==> src/rtl/rf_write_arbiter_if.sv <==
// -----------------------------------------------------------------------------
// rf_write_arbiter_if
// Bundles the two writeback request channels and the register-file write port
// driven by rf_write_arbiter.
//   pipe_valid/addr/data -> pipeline writeback request, pipe_ready <- grant
//   lu_valid/addr/data   -> long-latency unit request,   lu_ready   <- grant
//   we/wb_addr/wb_data/wb_src <- registered register-file write port
//   fwd_valid            <- in-flight write visible for bypass (== we)
//   starve_cnt           <- long-latency starvation count (debug)
// Modports: master = requesters / register file side, slave = arbiter.
// -----------------------------------------------------------------------------
interface rf_write_arbiter_if #(
    parameter int CW = 4
);
    logic          pipe_valid;
    logic [4:0]    pipe_addr;
    logic [31:0]   pipe_data;
    logic          pipe_ready;

    logic          lu_valid;
    logic [4:0]    lu_addr;
    logic [31:0]   lu_data;
    logic          lu_ready;

    logic          we;
    logic [4:0]    wb_addr;
    logic [31:0]   wb_data;
    logic          wb_src;
    logic          fwd_valid;
    logic [CW-1:0] starve_cnt;

    modport master (
        output pipe_valid, pipe_addr, pipe_data,
        output lu_valid, lu_addr, lu_data,
        input  pipe_ready, lu_ready,
        input  we, wb_addr, wb_data, wb_src, fwd_valid, starve_cnt
    );

    modport slave (
        input  pipe_valid, pipe_addr, pipe_data,
        input  lu_valid, lu_addr, lu_data,
        output pipe_ready, lu_ready,
        output we, wb_addr, wb_data, wb_src, fwd_valid, starve_cnt
    );
endinterface

==> src/rtl/rf_write_arbiter.sv <==
// -----------------------------------------------------------------------------
// rf_write_arbiter
// Shares the register file's single write port between the in-order pipeline
// writeback and the long-latency unit writeback. The pipeline normally wins;
// a saturating starvation counter forces a long-latency grant after
// STARVE_LIMIT consecutive refused cycles. Accepted writes are registered and
// presented on the write port one cycle later; writes to x0 complete the
// handshake but never raise we.
// Ports:
//   i_clk    - clock, rising edge
//   i_reset  - asynchronous active-low reset
//   bus      - rf_write_arbiter_if.slave (requests, grants, write port, debug)
// Parameters:
//   STARVE_LIMIT - refused cycles before forced lu priority (1..15)
//   CW           - starvation counter width, must hold STARVE_LIMIT; must
//                  match the CW of the connected interface
// -----------------------------------------------------------------------------
module rf_write_arbiter #(
    parameter int STARVE_LIMIT = 3,
    parameter int CW           = 4
) (
    input  logic               i_clk,
    input  logic               i_reset,
    rf_write_arbiter_if.slave  bus
);
    localparam logic [CW-1:0] LIMIT = CW'(STARVE_LIMIT);

    logic          r_we;
    logic [4:0]    r_wb_addr;
    logic [31:0]   r_wb_data;
    logic          r_wb_src;
    logic [CW-1:0] r_starve_cnt;

    logic          w_force_lu;
    logic          w_pipe_ready;
    logic          w_lu_ready;
    logic          w_pipe_acc;
    logic          w_lu_acc;
    logic [4:0]    w_win_addr;
    logic [31:0]   w_win_data;
    logic [CW-1:0] w_cnt_next;

    // Readies depend only on the other source's valid, never their own, and
    // are gated low while reset is asserted. With both valid, exactly one of
    // the two readies is high, so at most one source is accepted per cycle.
    assign w_force_lu   = (r_starve_cnt == LIMIT);
    assign w_pipe_ready = i_reset & ~(bus.lu_valid & w_force_lu);
    assign w_lu_ready   = i_reset & (~bus.pipe_valid | w_force_lu);
    assign w_pipe_acc   = bus.pipe_valid & w_pipe_ready;
    assign w_lu_acc     = bus.lu_valid & w_lu_ready;

    assign w_win_addr = w_lu_acc ? bus.lu_addr : bus.pipe_addr;
    assign w_win_data = w_lu_acc ? bus.lu_data : bus.pipe_data;

    // Clear on acceptance or when lu is idle; otherwise lu was refused and
    // the count saturates at the limit.
    always_comb begin
        w_cnt_next = r_starve_cnt;
        if (!bus.lu_valid || w_lu_acc) begin
            w_cnt_next = '0;
        end else if (r_starve_cnt != LIMIT) begin
            w_cnt_next = r_starve_cnt + 1'b1;
        end
    end

    always_ff @(posedge i_clk or negedge i_reset) begin
        if (!i_reset) begin
            r_we         <= 1'b0;
            r_wb_addr    <= '0;
            r_wb_data    <= '0;
            r_wb_src     <= 1'b0;
            r_starve_cnt <= '0;
        end else begin
            r_starve_cnt <= w_cnt_next;
            if (w_pipe_acc || w_lu_acc) begin
                r_we      <= (w_win_addr != 5'd0);
                r_wb_addr <= w_win_addr;
                r_wb_data <= w_win_data;
                r_wb_src  <= w_lu_acc;
            end else begin
                r_we <= 1'b0;
            end
        end
    end

    assign bus.pipe_ready = w_pipe_ready;
    assign bus.lu_ready   = w_lu_ready;
    assign bus.we         = r_we;
    assign bus.wb_addr    = r_wb_addr;
    assign bus.wb_data    = r_wb_data;
    assign bus.wb_src     = r_wb_src;
    assign bus.fwd_valid  = r_we;
    assign bus.starve_cnt = r_starve_cnt;
endmodule

==> src/flat_wrapper.sv <==
// flat-port wrapper written by rule: the top's interface ports become plain ports
module rf_write_arbiter_flat 
#(
    parameter int STARVE_LIMIT = 3,
    parameter int CW           = 4
)
  (i_clk, i_reset, bus_pipe_valid, bus_pipe_addr, bus_pipe_data, bus_lu_valid, bus_lu_addr, bus_lu_data, bus_pipe_ready, bus_lu_ready, bus_we, bus_wb_addr, bus_wb_data, bus_wb_src, bus_fwd_valid, bus_starve_cnt);
  rf_write_arbiter_if #(.CW(CW)) bus_i ();
  input  logic i_clk;
  input  logic i_reset;
  input wire logic [$bits(bus_i.pipe_valid)-1:0] bus_pipe_valid;
  input wire logic [$bits(bus_i.pipe_addr)-1:0] bus_pipe_addr;
  input wire logic [$bits(bus_i.pipe_data)-1:0] bus_pipe_data;
  input wire logic [$bits(bus_i.lu_valid)-1:0] bus_lu_valid;
  input wire logic [$bits(bus_i.lu_addr)-1:0] bus_lu_addr;
  input wire logic [$bits(bus_i.lu_data)-1:0] bus_lu_data;
  output wire logic [$bits(bus_i.pipe_ready)-1:0] bus_pipe_ready;
  output wire logic [$bits(bus_i.lu_ready)-1:0] bus_lu_ready;
  output wire logic [$bits(bus_i.we)-1:0] bus_we;
  output wire logic [$bits(bus_i.wb_addr)-1:0] bus_wb_addr;
  output wire logic [$bits(bus_i.wb_data)-1:0] bus_wb_data;
  output wire logic [$bits(bus_i.wb_src)-1:0] bus_wb_src;
  output wire logic [$bits(bus_i.fwd_valid)-1:0] bus_fwd_valid;
  output wire logic [$bits(bus_i.starve_cnt)-1:0] bus_starve_cnt;
  assign bus_i.pipe_valid = bus_pipe_valid;
  assign bus_i.pipe_addr = bus_pipe_addr;
  assign bus_i.pipe_data = bus_pipe_data;
  assign bus_i.lu_valid = bus_lu_valid;
  assign bus_i.lu_addr = bus_lu_addr;
  assign bus_i.lu_data = bus_lu_data;
  assign bus_pipe_ready = bus_i.pipe_ready;
  assign bus_lu_ready = bus_i.lu_ready;
  assign bus_we = bus_i.we;
  assign bus_wb_addr = bus_i.wb_addr;
  assign bus_wb_data = bus_i.wb_data;
  assign bus_wb_src = bus_i.wb_src;
  assign bus_fwd_valid = bus_i.fwd_valid;
  assign bus_starve_cnt = bus_i.starve_cnt;
  rf_write_arbiter #(.STARVE_LIMIT(STARVE_LIMIT), .CW(CW)) u_core (.i_clk(i_clk), .i_reset(i_reset), .bus(bus_i));
endmodule
==> config.mk <==
export PLATFORM = ihp-sg13g2
export DESIGN_NAME = rf_write_arbiter_flat
export DESIGN_NICKNAME = d
export VERILOG_FILES = /design/src/rtl/rf_write_arbiter_if.sv /design/src/rtl/rf_write_arbiter.sv /design/src/flat_wrapper.sv
export SDC_FILE = /design/constraint.sdc
export NUM_CORES = 1
export LEC_CHECK = 0
export ABC_AREA = 0
export BUFFER_PORTS_ARGS = -buffer_cell sg13g2_buf_4
export CAP_MARGIN = 20
export CELL_PAD_IN_SITES_DETAIL_PLACEMENT = 0
export CELL_PAD_IN_SITES_GLOBAL_PLACEMENT = 1
export CORE_MARGIN = 22
export CORE_UTILIZATION = 41
export CTS_CLUSTER_SIZE = 8
export DETAILED_ROUTE_END_ITERATION = 8
export GPL_TIMING_DRIVEN = 0
export PLACE_DENSITY_LB_ADDON = 0.1
export SLEW_MARGIN = 10
export SYNTH_ARGS = -nofsm -noshare
export SYNTH_HDL_FRONTEND = slang
export SYNTH_SLANG_ARGS = --single-unit
export TNS_END_PERCENT = 5
==> constraint.sdc <==
create_clock -name i_clk -period 2.4 [get_ports i_clk]
set_input_delay 0 -clock i_clk [delete_from_list [all_inputs] [get_ports i_clk]]
set_output_delay 0 -clock i_clk [all_outputs]
set_load 0.1 [all_outputs]
# Yosys cells after proc, flatten, opt, wreduce, memory -nomap -nowiden
# Cells that the tools add are included.
# classes
add_sub_neg	1
n_eq_ne	2
mux	5
n_bitwise	8
n_reduce_logical	5
# ops
operator	count
$mux 32	1
$mux 4	2
$and 1x1->1	5
$mux 5	1
$reduce_bool 5->1	1
$add 4x1->4 const B	1
$eq 4x2->1 const B	1
$ne 4x2->1 const B	1
$logic_or 1x1->1	2
$not 1->1	2
$reduce_bool 2->1	1
$logic_not 1->1	1
$mux 1	1
$or 1x1->1	1
# totals
regBits	43
word_cells	26

# Depth between registers and ports, before layout
# Gate-level depths: netlist of run 1.
# depth
ltp_word	7
ltp_mapped	7

# Worst setup path before layout of run 1
# No wires, ideal clock.
# synth_path
kind	register -> register
startpoint	register u_core.r_starve_cnt[1] (netlist: u_core.bus.starve_cnt[1])
endpoint	register u_core.r_wb_addr[0] (netlist: u_core.bus.wb_addr[0])
arrival_ns	1.196
required_time_ns	2.262
setup_slack_ns	1.066
path_stages_with_launch	7
path_buffers	2
synth_period_minus_slack_ns	1.334
path_cell_list	dfrbpq_1 > and2_2 > nand3_1 > and3_2 > buf_8 > buf_8 > a221oi_1
# synth_via
elab_chain_cells	6
elab_cells_between_ends	10
# synth_rtl
element	line_no	text
start, declared	rf_write_arbiter.sv:32	logic [CW-1:0] r_starve_cnt;
start signal, assigned	rf_write_arbiter.sv:74	r_starve_cnt <= w_cnt_next;
$eq 4x2->1 *	rf_write_arbiter.sv:46	assign w_force_lu = (r_starve_cnt == LIMIT);
$and 1x1->1	rf_write_arbiter.sv:47	assign w_pipe_ready = i_reset & ~(bus.lu_valid & w_force_lu);
$not 1->1	rf_write_arbiter.sv:47	
$and 1x1->1	rf_write_arbiter.sv:47	
$and 1x1->1	rf_write_arbiter.sv:49	assign w_pipe_acc = bus.pipe_valid & w_pipe_ready;
$logic_or 1x1->1	rf_write_arbiter.sv:75	if (w_pipe_acc || w_lu_acc) begin
end signal, assigned	rf_write_arbiter.sv:77	r_wb_addr <= w_win_addr;
end, declared	rf_write_arbiter.sv:29	logic [4:0] r_wb_addr;
# Mark *: on every way between the ends. The rest lies on a longest branch, timed or not.
# A chain may end at the register's enable or synchronous reset.

# Final worst setup path of run 1
# layout_path
startpoint	input i_reset
endpoint	register u_core.r_wb_data[3] (netlist: u_core.bus.wb_data[3])
# layout_via
elab_chain_cells	3
elab_cells_between_ends	6
# layout_rtl
element	line_no	text
start, declared	flat_wrapper.sv:10	input logic i_reset;
$and 1x1->1 (on tied branches)	rf_write_arbiter.sv:48, rf_write_arbiter.sv:47	
$and 1x1->1 (on tied branches)	rf_write_arbiter.sv:50, rf_write_arbiter.sv:49	
$mux 32 / $logic_or 1x1->1 (equally long branches)	rf_write_arbiter.sv:53, rf_write_arbiter.sv:75	
end signal, assigned	rf_write_arbiter.sv:78	r_wb_data <= w_win_data;
end, declared	rf_write_arbiter.sv:30	logic [31:0] r_wb_data;
# Parallel ways exist; a longest one is shown, timed or not.

==> results.sh, run 1 <==
export IMPL_status="finished clean"
export IMPL_p_per_area_mw_per_mm2=269.6
export IMPL_fin_nets=691
export IMPL_gp_congestion=0.5459
export IMPL_cpMaxStageDelayCell="dlygate4sd3_1"
export IMPL_cts_root_buf="buf_4"
export IMPL_cts_sinks=43
export IMPL_antenna_cells=0
export IMPL_drv_fanout=0
export IMPL_clockBufferDepth=2
export IMPL_coreArea_mm2=0.01242
export IMPL_path_delay_family="buffers and inverters"
export IMPL_wl_metal3_um=7345
export IMPL_die_w_um=157.5
export IMPL_pre_cts_ws_ns=0.5083
export IMPL_synth_seq_area_share_pct=39.90
export IMPL_fmax_mhz=490.2
export IMPL_setup_tns_ns=0
export IMPL_dr_max_layer_used="Metal5"
export IMPL_multiInputGateArea_mm2=0.002453
export IMPL_max_cap_viol_count=0
export IMPL_wl_per_cell_um=26.72
export IMPL_crit_type="in -> reg"
export IMPL_first_pass_iters=4
export IMPL_grt_usage_pct=9.103
export IMPL_postRouteWirelength_um=16460
export IMPL_slew_viol_final=0
export IMPL_grt_remaining_overflow=0
export IMPL_metal2Wirelength_um=8511
export IMPL_fin_util_pct=69.83
export IMPL_syn_nets=448
export IMPL_irDropWorstVdd_mv=2.899
export IMPL_dieArea_mm2=0.02480
export IMPL_port_buffers=121
export IMPL_wl_metal4_um=592
export IMPL_p_seq_share_pct=47.4
export IMPL_clk_latency_ns=0.23
export IMPL_ioPinCount=124
export IMPL_critPathMostFrequentCell="buf_1"
export IMPL_avgSynthCellArea_um2=14.27
export IMPL_period_share_pct=85.00
export IMPL_start_kind="input port"
export IMPL_route_detailed_drc=0
export IMPL_end_kind="register"
export IMPL_nWellTaps=0
export IMPL_grt_antenna_before_repair=0
export IMPL_ant_nets=0
export IMPL_clockPowerShare_pct=13.9
export IMPL_synthToLayoutAreaGrowth_pct=64.23
export IMPL_path_clk_slew_ns=0.05
export IMPL_leakage_nw=309.4
export IMPL_worst_pin_slew_ns=0.2626
export IMPL_syn_cell_area_mm2=0.005280
export IMPL_row_count=29
export IMPL_numCtsBuffers=9
export IMPL_worst_ep_required_time_ns=2.52
export IMPL_cp_startpoint="i_reset"
export IMPL_viasPerCell=5.607
export IMPL_layout_drive_gt1_share_pct=23.70
export IMPL_critical_path_max_fanout=8
export IMPL_whs_ns=0.04806
export IMPL_critical_path_arrival_ns=2.16
export IMPL_hold_path_class="in -> reg"
export IMPL_dp_final_hpwl_um=12520
export IMPL_synth_seq_cells=43
export IMPL_drt_iter0_markers=220
export IMPL_grt_start_max_net_pins=9
export IMPL_p_switching_w=0.0007490
export IMPL_htree_levels=3
export IMPL_cpPeakStageDelay_ns=0.41
export IMPL_max_slew_margin_rel_pct=89.53
export IMPL_setup_ws_ns=0.3600
export IMPL_sw_frac_of_total_pct=32.04
export IMPL_comb_power_share_pct=38.7
export IMPL_vias=3454
export IMPL_path_buf_inv=10
export IMPL_setup_viol=0
export IMPL_cts_resized=0
export IMPL_period_needed_ns=2.040
export IMPL_ys_types=19
export IMPL_synthCells=370
export IMPL_skew_ns=0.004090
export IMPL_fillers=619
export IMPL_seqCellArea_mm2=0.002107
export IMPL_hold_violations=0
export IMPL_grt_pass1_wl_um=25060
export IMPL_ys_warn_count=1
export IMPL_chipHeight_um=157.5
export IMPL_min_delay_start="bus_lu_valid"
export IMPL_initial_core_util_pct=42.52
export IMPL_rsz0062_at_grt="no"
export IMPL_timing_rr_start="u_core.bus.starve_cnt[0]"
export IMPL_path_cells="buf_4 > buf_1 > buf_1 > buf_2 > buf_1 > nand2_1 > nor3_1 > buf_2 > buf_1 > buf_2 > buf_1 > a221oi_1 > dlygate4sd3_1"
export IMPL_tritoncts="built"
export IMPL_internal_power_w=0.001588
export IMPL_grt_pass1_vias=3577
## final timing paths
check	slack, ns	cells past startpoint	endpoint
worst min register to register	0.30	2	u_core.bus.wb_src
worst max-delay path	0.36	13	u_core.bus.wb_data[3]
max in group asynchronous	1.90	3	u_core.bus.wb_data[23]
worst max register to register	0.45	9	u_core.bus.wb_data[31]
worst min-delay path	0.05	3	u_core.bus.wb_src
min in group asynchronous	0.17	2	u_core.bus.wb_data[4]
## repair_timing
item	4_1_cts	5_1_grt
endpoints found under the hold margin	37	0
setup buffers	0	0
hold buffers	74	0
## cells in the mapped netlist
cell type / n / area share (%)
and2_1: 3 / 0.52
nand3b_1: 38 / 9.1
xor2_1: 1 / 0.27
and3_2: 1 / 0.24
and2_2: 1 / 0.21
nand3_1: 5 / 0.86
buf_8: 3 / 1.3
a21o_1: 37 / 8.9
nor2_1: 2 / 0.27
or2_1: 38 / 6.5
a21oi_1: 4 / 0.69
a221oi_1: 38 / 10
inv_1: 77 / 7.9
o21ai_1: 41 / 7.0
dfrbpq_1: 43 / 40
nor3_1: 3 / 0.52
nand2_1: 6 / 0.82
buf_2: 11 / 1.9
buf_1: 18 / 2.5
## cell families after synthesis
logic type / Yosys count / share of synthesized area, %
AO/OA/AOI/OAI: 120 / 27.08
buffers and inverters: 109 / 13.64
AND/OR/NAND/NOR: 97 / 19.11
flip-flops: 43 / 39.90
XOR/XNOR: 1 / 0.2749
## layout by cell type, fill, tap and decap left out, drive strengths merged
| cell | synthesis | routed |
|---|---|---|
| a21o | 37 | 37 |
| a21oi | 4 | 4 |
| a221oi | 38 | 38 |
| and2 | 4 | 4 |
| and3 | 1 | 1 |
| buf | 32 | 199 |
| dfrbpq | 43 | 43 |
| dlygate4sd3 | 0 | 74 |
| inv | 77 | 82 |
| nand2 | 6 | 6 |
| nand3 | 5 | 5 |
| nand3b | 38 | 38 |
| nor2 | 2 | 2 |
| nor3 | 3 | 3 |
| o21ai | 41 | 41 |
| or2 | 38 | 38 |
| xor2 | 1 | 1 |
## worst reg2reg max path: cells and delay by family, from the launching register on
kind,cells,stage delay [ns]
compound gates,1,0.17
flops,1,0.24
simple gates,3,0.44
buf+inv,5,0.98
## power by group through the flow
stage               Sequential, W  Combinational (W)  Clock (W)
floorplan                 0.00144           0.000170          0
global placement          0.00112           0.000742          0
detailed placement        0.00112           0.000762          0
CTS                       0.00111           0.000903   0.000333
global route              0.00112           0.000950   0.000360
finish                    0.00111           0.000904   0.000325
## through the flow
| stage | area (um^2) | total power, W | cells |
|---|---|---|---|
| after global placement | 7036 | 0.001859 | 491 |
| after CTS | 8671 | 0.002344 | 616 |
| after global routing | 8671 | 0.002426 | 616 |
| final | 8671 | 0.002338 | 616 |
| after floorplan | 5280 | 0.001608 | 370 |
| after detailed placement | 7305 | 0.001882 | 528 |
## cell type report
type                    count  share of cell area, %
inverters                  77                  4.834
clock buffers               9                  1.507
plain buffers              32                  3.474
multi-input cells         218                  28.29
clock inverters             5                 0.3139
flip-flops and latches     43                  24.29
repair buffers            232                  37.29
## flip-flops by register name (all words and copies together) (netlist names)
signal,flops
u_core.bus.fwd_valid,1
u_core.bus.starve_cnt,4
u_core.bus.wb_addr,5
u_core.bus.wb_data,32
u_core.bus.wb_src,1
## per-layer routing
layer   GRT usage, %  vias to the layer above
Metal1             -                     1788
Metal2         23.57                     1583
Metal3         14.00                       81
Metal4             0                        2
Metal5             0                        -
Power figures use the tool's default switching activity.
==> inputs of run 2 (changes only) <==
--- a/config.mk
+++ b/config.mk
@@ -11,7 +11,7 @@
 export CELL_PAD_IN_SITES_DETAIL_PLACEMENT = 0
 export CELL_PAD_IN_SITES_GLOBAL_PLACEMENT = 1
 export CORE_MARGIN = 22
-export CORE_UTILIZATION = 41
+export CORE_UTILIZATION = 38
 export CTS_CLUSTER_SIZE = 8
 export DETAILED_ROUTE_END_ITERATION = 8
 export GPL_TIMING_DRIVEN = 0
==> constraint.sdc (replaced) <==
create_clock -name i_clk -period 2 [get_ports i_clk]
set_input_delay 0 -clock i_clk [delete_from_list [all_inputs] [get_ports i_clk]]
set_output_delay 0 -clock i_clk [all_outputs]
set_load 0.1 [all_outputs]
==> results.sh, run 2 (synthesized netlist as in run 1, its figures left out) <==
export IMPL_status="finished clean"
export IMPL_critical_path_arrival_ns=1.96
export IMPL_cp_startpoint="i_reset"
export IMPL_initial_core_util_pct=38.31
export IMPL_route_detailed_drc=0
export IMPL_grt_pass1_vias=3546
export IMPL_row_count=31
export IMPL_worst_ep_required_time_ns=2.12
export IMPL_first_pass_iters=4
export IMPL_grt_start_max_net_pins=9
export IMPL_antenna_cells=0
export IMPL_htree_levels=3
export IMPL_min_delay_start="bus_lu_valid"
export IMPL_cts_setup_buffers=0
export IMPL_max_cap_viol_count=0
export IMPL_start_kind="input port"
export IMPL_wl_metal4_um=445
export IMPL_setup_viol=0
export IMPL_path_clk_slew_ns=0.05
export IMPL_fin_area_mm2=0.008667
export IMPL_leakage_nw=393.8
export IMPL_wl_per_cell_um=27.23
export IMPL_clk_latency_ns=0.24
export IMPL_chipHeight_um=161.9
export IMPL_rsz0062_at_grt="no"
export IMPL_metal2Wirelength_um=9054
export IMPL_grt_pass1_wl_um=25570
export IMPL_timing_rr_start="u_core.bus.starve_cnt[1]"
export IMPL_numCtsBuffers=9
export IMPL_hold_violations=0
export IMPL_worst_pin_slew_ns=0.2613
export IMPL_layout_commonest_cell="buf_4"
export IMPL_ioPinCount=124
export IMPL_slew_viol_final=0
export IMPL_grt_remaining_overflow=0
export IMPL_wl_metal3_um=7243
export IMPL_vias=3435
export IMPL_fin_nets=690
export IMPL_viasPerCell=5.585
export IMPL_fillers=724
export IMPL_skew_ns=0.004227
export IMPL_nWellTaps=0
export IMPL_power_total_w=0.002758
export IMPL_period_needed_ns=1.849
export IMPL_ant_nets=0
export IMPL_layout_drive_gt1_share_pct=24.07
export IMPL_hold_path_class="in -> reg"
export IMPL_gp_congestion=0.5308
export IMPL_drt_iter0_markers=188
export IMPL_die_w_um=161.9
export IMPL_seqCellArea_mm2=0.002107
export IMPL_placed_area_mm2=0.007298
export IMPL_fmax_mhz=540.8
export IMPL_multiInputGateArea_mm2=0.002453
export IMPL_p_per_area_mw_per_mm2=318.3
export IMPL_cts_sinks=43
export IMPL_tritoncts="built"
export IMPL_cts_root_buf="buf_4"
export IMPL_irDropWorstVdd_mv=3.525
export IMPL_clockBufferDepth=2
export IMPL_grt_antenna_before_repair=0
export IMPL_dp_final_hpwl_um=12760
export IMPL_port_buffers=121
export IMPL_dr_max_layer_used="Metal4"
export IMPL_mostFrequentLayoutCells="130 x buf_4, 82 x inv_1, 74 x dlygate4sd3_1"
export IMPL_setup_tns_ns=0
export IMPL_drv_fanout=0
export IMPL_crit_type="in -> reg"
export IMPL_max_slew_margin_rel_pct=89.58
export IMPL_coreArea_mm2=0.01378
export IMPL_synthToLayoutAreaGrowth_pct=64.16
export IMPL_critical_path_max_fanout=8
export IMPL_end_kind="register"
export IMPL_grt_usage_pct=8.717
export IMPL_period_share_pct=92.45
export IMPL_postRouteWirelength_um=16740
export IMPL_dieArea_mm2=0.02620
export IMPL_largest_reg_flops=32
## run 2: cell count changes in the layout (fill, tap and decap cells not counted)
cell   change
buf_1      -3
buf_2      +2
## run 2: area by class of cell
| type | instances | share of cell area, % |
|---|---|---|
| clock buffers | 9 | 1.507 |
| clock inverters | 5 | 0.3140 |
| inverters | 77 | 4.836 |
| multi-input cells | 218 | 28.30 |
| plain buffers | 32 | 3.475 |
| repair buffers | 231 | 37.26 |
| flip-flops and latches | 43 | 24.30 |
## run 2: repair_timing
item / in CTS / in global routing
hold endpoints to repair: 37 / 0
hold buffers: 74 / 0
endpoints found under the setup margin: 0 / 1
gates resized for setup: 0 / 2
## run 2: layer usage
layer | GRT usage [%] | vias up
Metal1 | - | 1779
Metal3 | 12.99 | 79
Metal2 | 22.93 | 1577
Metal5 | 0 | -
Metal4 | 0.1745 | 0
## run 2: power breakdown
| group | total, W | switching, W | internal, W |
|---|---|---|---|
| registers | 0.00133 | 0.0000595 | 0.00127 |
| logic | 0.00103 | 0.000624 | 0.000410 |
| clock network | 0.000392 | 0.000219 | 0.000173 |
| total | 0.00276 | 0.000902 | 0.00186 |
## run 2: path summary, 6_finish.rpt
kind,to,slack [ns],cells past startpoint
max in group asynchronous,u_core.bus.wb_addr[1],1.48,3
hold reg to reg,u_core.bus.wb_src,0.30,2
min in group asynchronous,u_core.bus.wb_data[9],0.13,2
setup / recovery,u_core.bus.wb_data[7],0.15,12
hold / removal,u_core.bus.wb_src,0.04,3
setup reg to reg,u_core.bus.wb_data[7],0.19,8
## run 2: worst max-delay path: stages
cell           delay (ns)
buf_4                0.07
buf_1                0.15
buf_2                0.20
buf_2                0.11
buf_1                0.17
buf_2                0.13
buf_1                0.18
buf_1                0.17
buf_2                0.16
o21ai_1              0.09
a221oi_1             0.11
dlygate4sd3_1        0.42
## run 2: stage by stage
step | hold slack, ns | utilization (%) | worst slack (ns) | cells
floorplan | 0.09701 | - | 0.6656 | 370
global placement | 0.1726 | 51.06 | 0.6319 | 491
detailed placement | 0.1769 | 52.96 | 0.008045 | 527
CTS | 0.03115 | 62.87 | 0.02307 | 615
global route | 0.02205 | 62.90 | 0.03953 | 615
finish | 0.03646 | 62.90 | 0.1510 | 615
==> inputs of run 3 (changes only) <==
--- a/config.mk
+++ b/config.mk
@@ -6,14 +6,14 @@
 export NUM_CORES = 1
 export LEC_CHECK = 0
 export ABC_AREA = 0
-export BUFFER_PORTS_ARGS = -buffer_cell sg13g2_buf_4
 export CAP_MARGIN = 20
 export CELL_PAD_IN_SITES_DETAIL_PLACEMENT = 0
 export CELL_PAD_IN_SITES_GLOBAL_PLACEMENT = 1
 export CORE_MARGIN = 22
-export CORE_UTILIZATION = 38
+export CORE_UTILIZATION = 43
 export CTS_CLUSTER_SIZE = 8
 export DETAILED_ROUTE_END_ITERATION = 8
+export DONT_BUFFER_PORTS = 1
 export GPL_TIMING_DRIVEN = 0
 export PLACE_DENSITY_LB_ADDON = 0.1
 export SLEW_MARGIN = 10
==> constraint.sdc (replaced) <==
create_clock -name i_clk -period 1.7 [get_ports i_clk]
set_input_delay 0 -clock i_clk [delete_from_list [all_inputs] [get_ports i_clk]]
set_output_delay 0 -clock i_clk [all_outputs]
set_load 0.1 [all_outputs]
==> results.sh, run 3 (synthesized netlist as in run 1, its figures left out) <==
export IMPL_internal_power_w=0.001949
export IMPL_max_cap_viol_count=0
export IMPL_antenna_cells=0
export IMPL_grt_antenna_before_repair=0
export IMPL_hold_path_class="in -> reg"
export IMPL_row_count=29
export IMPL_nWellTaps=0
export IMPL_rr_worst_depth=8
export IMPL_pre_cts_ws_ns=-0.2341
export IMPL_grt_usage_pct=9.178
export IMPL_worst_ep_required_time_ns=1.79
export IMPL_leakage_nw=369.3
export IMPL_start_kind="register"
export IMPL_numCtsBuffers=9
export IMPL_period_share_pct=93.30
export IMPL_rsz0062_at_grt="no"
export IMPL_drt_iter0_markers=113
export IMPL_mostFrequentLayoutCells="82 x inv_1, 75 x dlygate4sd3_1, 53 x buf_1"
export IMPL_viasPerCell=6.064
export IMPL_p_seq_share_pct=69.2
export IMPL_p_per_area_mw_per_mm2=425.8
export IMPL_layout_drive_gt1_share_pct=6.627
export IMPL_critical_path_max_fanout=8
export IMPL_first_pass_iters=4
export IMPL_ant_nets=0
export IMPL_setup_ws_ns=0.1140
export IMPL_layout_commonest_cell="inv_1"
export IMPL_worst_pin_slew_ns=0.4765
export IMPL_clockBufferDepth=2
export IMPL_hold_violations=0
export IMPL_skew_ns=0.009796
export IMPL_irDropWorstVdd_mv=6.982
export IMPL_vias=3020
export IMPL_grt_pass1_wl_um=23910
export IMPL_fin_nets=573
export IMPL_timing_rr_start="u_core.bus.starve_cnt[1]"
export IMPL_largest_reg_flops=32
export IMPL_clockPowerShare_pct=15.8
export IMPL_fin_area_mm2=0.006960
export IMPL_grt_remaining_overflow=0
export IMPL_coreArea_mm2=0.01210
export IMPL_status="finished clean"
export IMPL_placed_area_mm2=0.005490
export IMPL_dieArea_mm2=0.02397
export IMPL_setup_viol=0
export IMPL_holdPathEnd="u_core.bus.wb_src"
export IMPL_critical_path_arrival_ns=1.68
export IMPL_sw_frac_of_total_pct=34.22
export IMPL_crit_type="reg -> reg"
export IMPL_synthToLayoutAreaGrowth_pct=31.82
export IMPL_postRouteWirelength_um=16180
export IMPL_placed_cells=399
export IMPL_fmax_mhz=630.5
export IMPL_cts_sinks=43
export IMPL_initial_core_util_pct=43.63
export IMPL_wl_per_cell_um=32.49
export IMPL_ioPinCount=124
export IMPL_min_delay_start="bus_lu_valid"
export IMPL_cp_startpoint="u_core.bus.starve_cnt[1]"
export IMPL_gp_congestion=0.5578
export IMPL_port_buffers=0
export IMPL_route_detailed_drc=0
export IMPL_hold_depth=3
export IMPL_period_needed_ns=1.586
export IMPL_drv_fanout=0
export IMPL_clk_latency_ns=0.24
export IMPL_die_w_um=154.8
export IMPL_instances_no_fill=498
export IMPL_grt_pass1_vias=3152
export IMPL_r2r_end="u_core.bus.wb_data[31]"
export IMPL_p_switching_w=0.001014
export IMPL_slew_viol_final=0
export IMPL_chipHeight_um=154.8
export IMPL_path_clk_slew_ns=0.05
export IMPL_end_kind="register"
export IMPL_rrSetupSlack_ns=0.11
export IMPL_htree_levels=3
export IMPL_max_slew_margin_rel_pct=81.00
export IMPL_cts_root_buf="buf_4"
export IMPL_comb_power_share_pct=15.0
export IMPL_dp_final_hpwl_um=11340
export IMPL_grt_start_max_net_pins=44
export IMPL_tritoncts="built"
## run 3: changes by cell type in the layout (fill, tap and decap cells not counted)
| cell | change |
|---|---|
| buf_1 | +1 |
| buf_2 | +2 |
| buf_4 | -121 |
| dfrbpq_1 | -4 |
| dfrbpq_2 | +4 |
| dlygate4sd3_1 | +1 |
## run 3: repair_timing
item	CTS	global route
hold buffers	75	0
endpoints found under the hold margin	80	0
setup buffers	0	3
pin swaps	0	1
setup endpoints to repair	27	22
gates resized for setup	5	3
## run 3: final cells by class
type | count | area [um^2]
clock buffers | 9 | 130.6
multi-input cells | 218 | 2453
flip-flops and latches | 43 | 2114
fillers | 667 | 5142
repair buffers | 114 | 1515
clock inverters | 5 | 27.22
inverters | 77 | 419.1
plain buffers | 32 | 301.2
## run 3: worst max-delay path, stage by stage, from the launching register on
cell and delay (ns):
dfrbpq_2 0.36, and2_2 0.19, nand3_1 0.14, and3_2 0.16, buf_8 0.08, buf_2 0.13, buf_8 0.11, buf_2 0.13
a221oi_1 0.15
## run 3: layer usage
metal | vias to the layer above | wire length (um) | track usage, %
Metal5 | - | 0 | 0
Metal4 | 0 | 344 | 0
Metal3 | 56 | 7422 | 14.36
Metal2 | 1411 | 8414 | 23.45
Metal1 | 1553 | - | -
## run 3: worst max path at each step
stage,depth (start not counted),end
final,8,u_core.bus.wb_data[31]
after floorplan,6,u_core.bus.wb_addr[0]
after detailed placement,8,u_core.bus.wb_addr[2]
after CTS,8,u_core.bus.wb_addr[3]
after global routing,8,u_core.bus.wb_addr[1]
after global placement,6,u_core.bus.wb_data[1]
## run 3: metrics by stage
step                hold WS (ns)  utilization [%]  setup TNS [ns]  power [W]
floorplan                0.09701                -               0   0.002270
global placement          0.1111            43.63               0   0.002357
detailed placement        0.1143            45.37          -3.959   0.002379
CTS                      0.02346            56.87               0   0.002975
global route             0.02730            57.51               0   0.003073
finish                   0.03018            57.51               0   0.002963
## run 3: power by group through the flow
stage	Sequential, W	Clock, W	Combinational [W]
final	0.00205	0.000468	0.000444
after CTS	0.00206	0.000479	0.000436
after detailed placement	0.00207	0	0.000306
after global routing	0.00207	0.000521	0.000484
after floorplan	0.00203	0	0.000240
after global placement	0.00207	0	0.000286
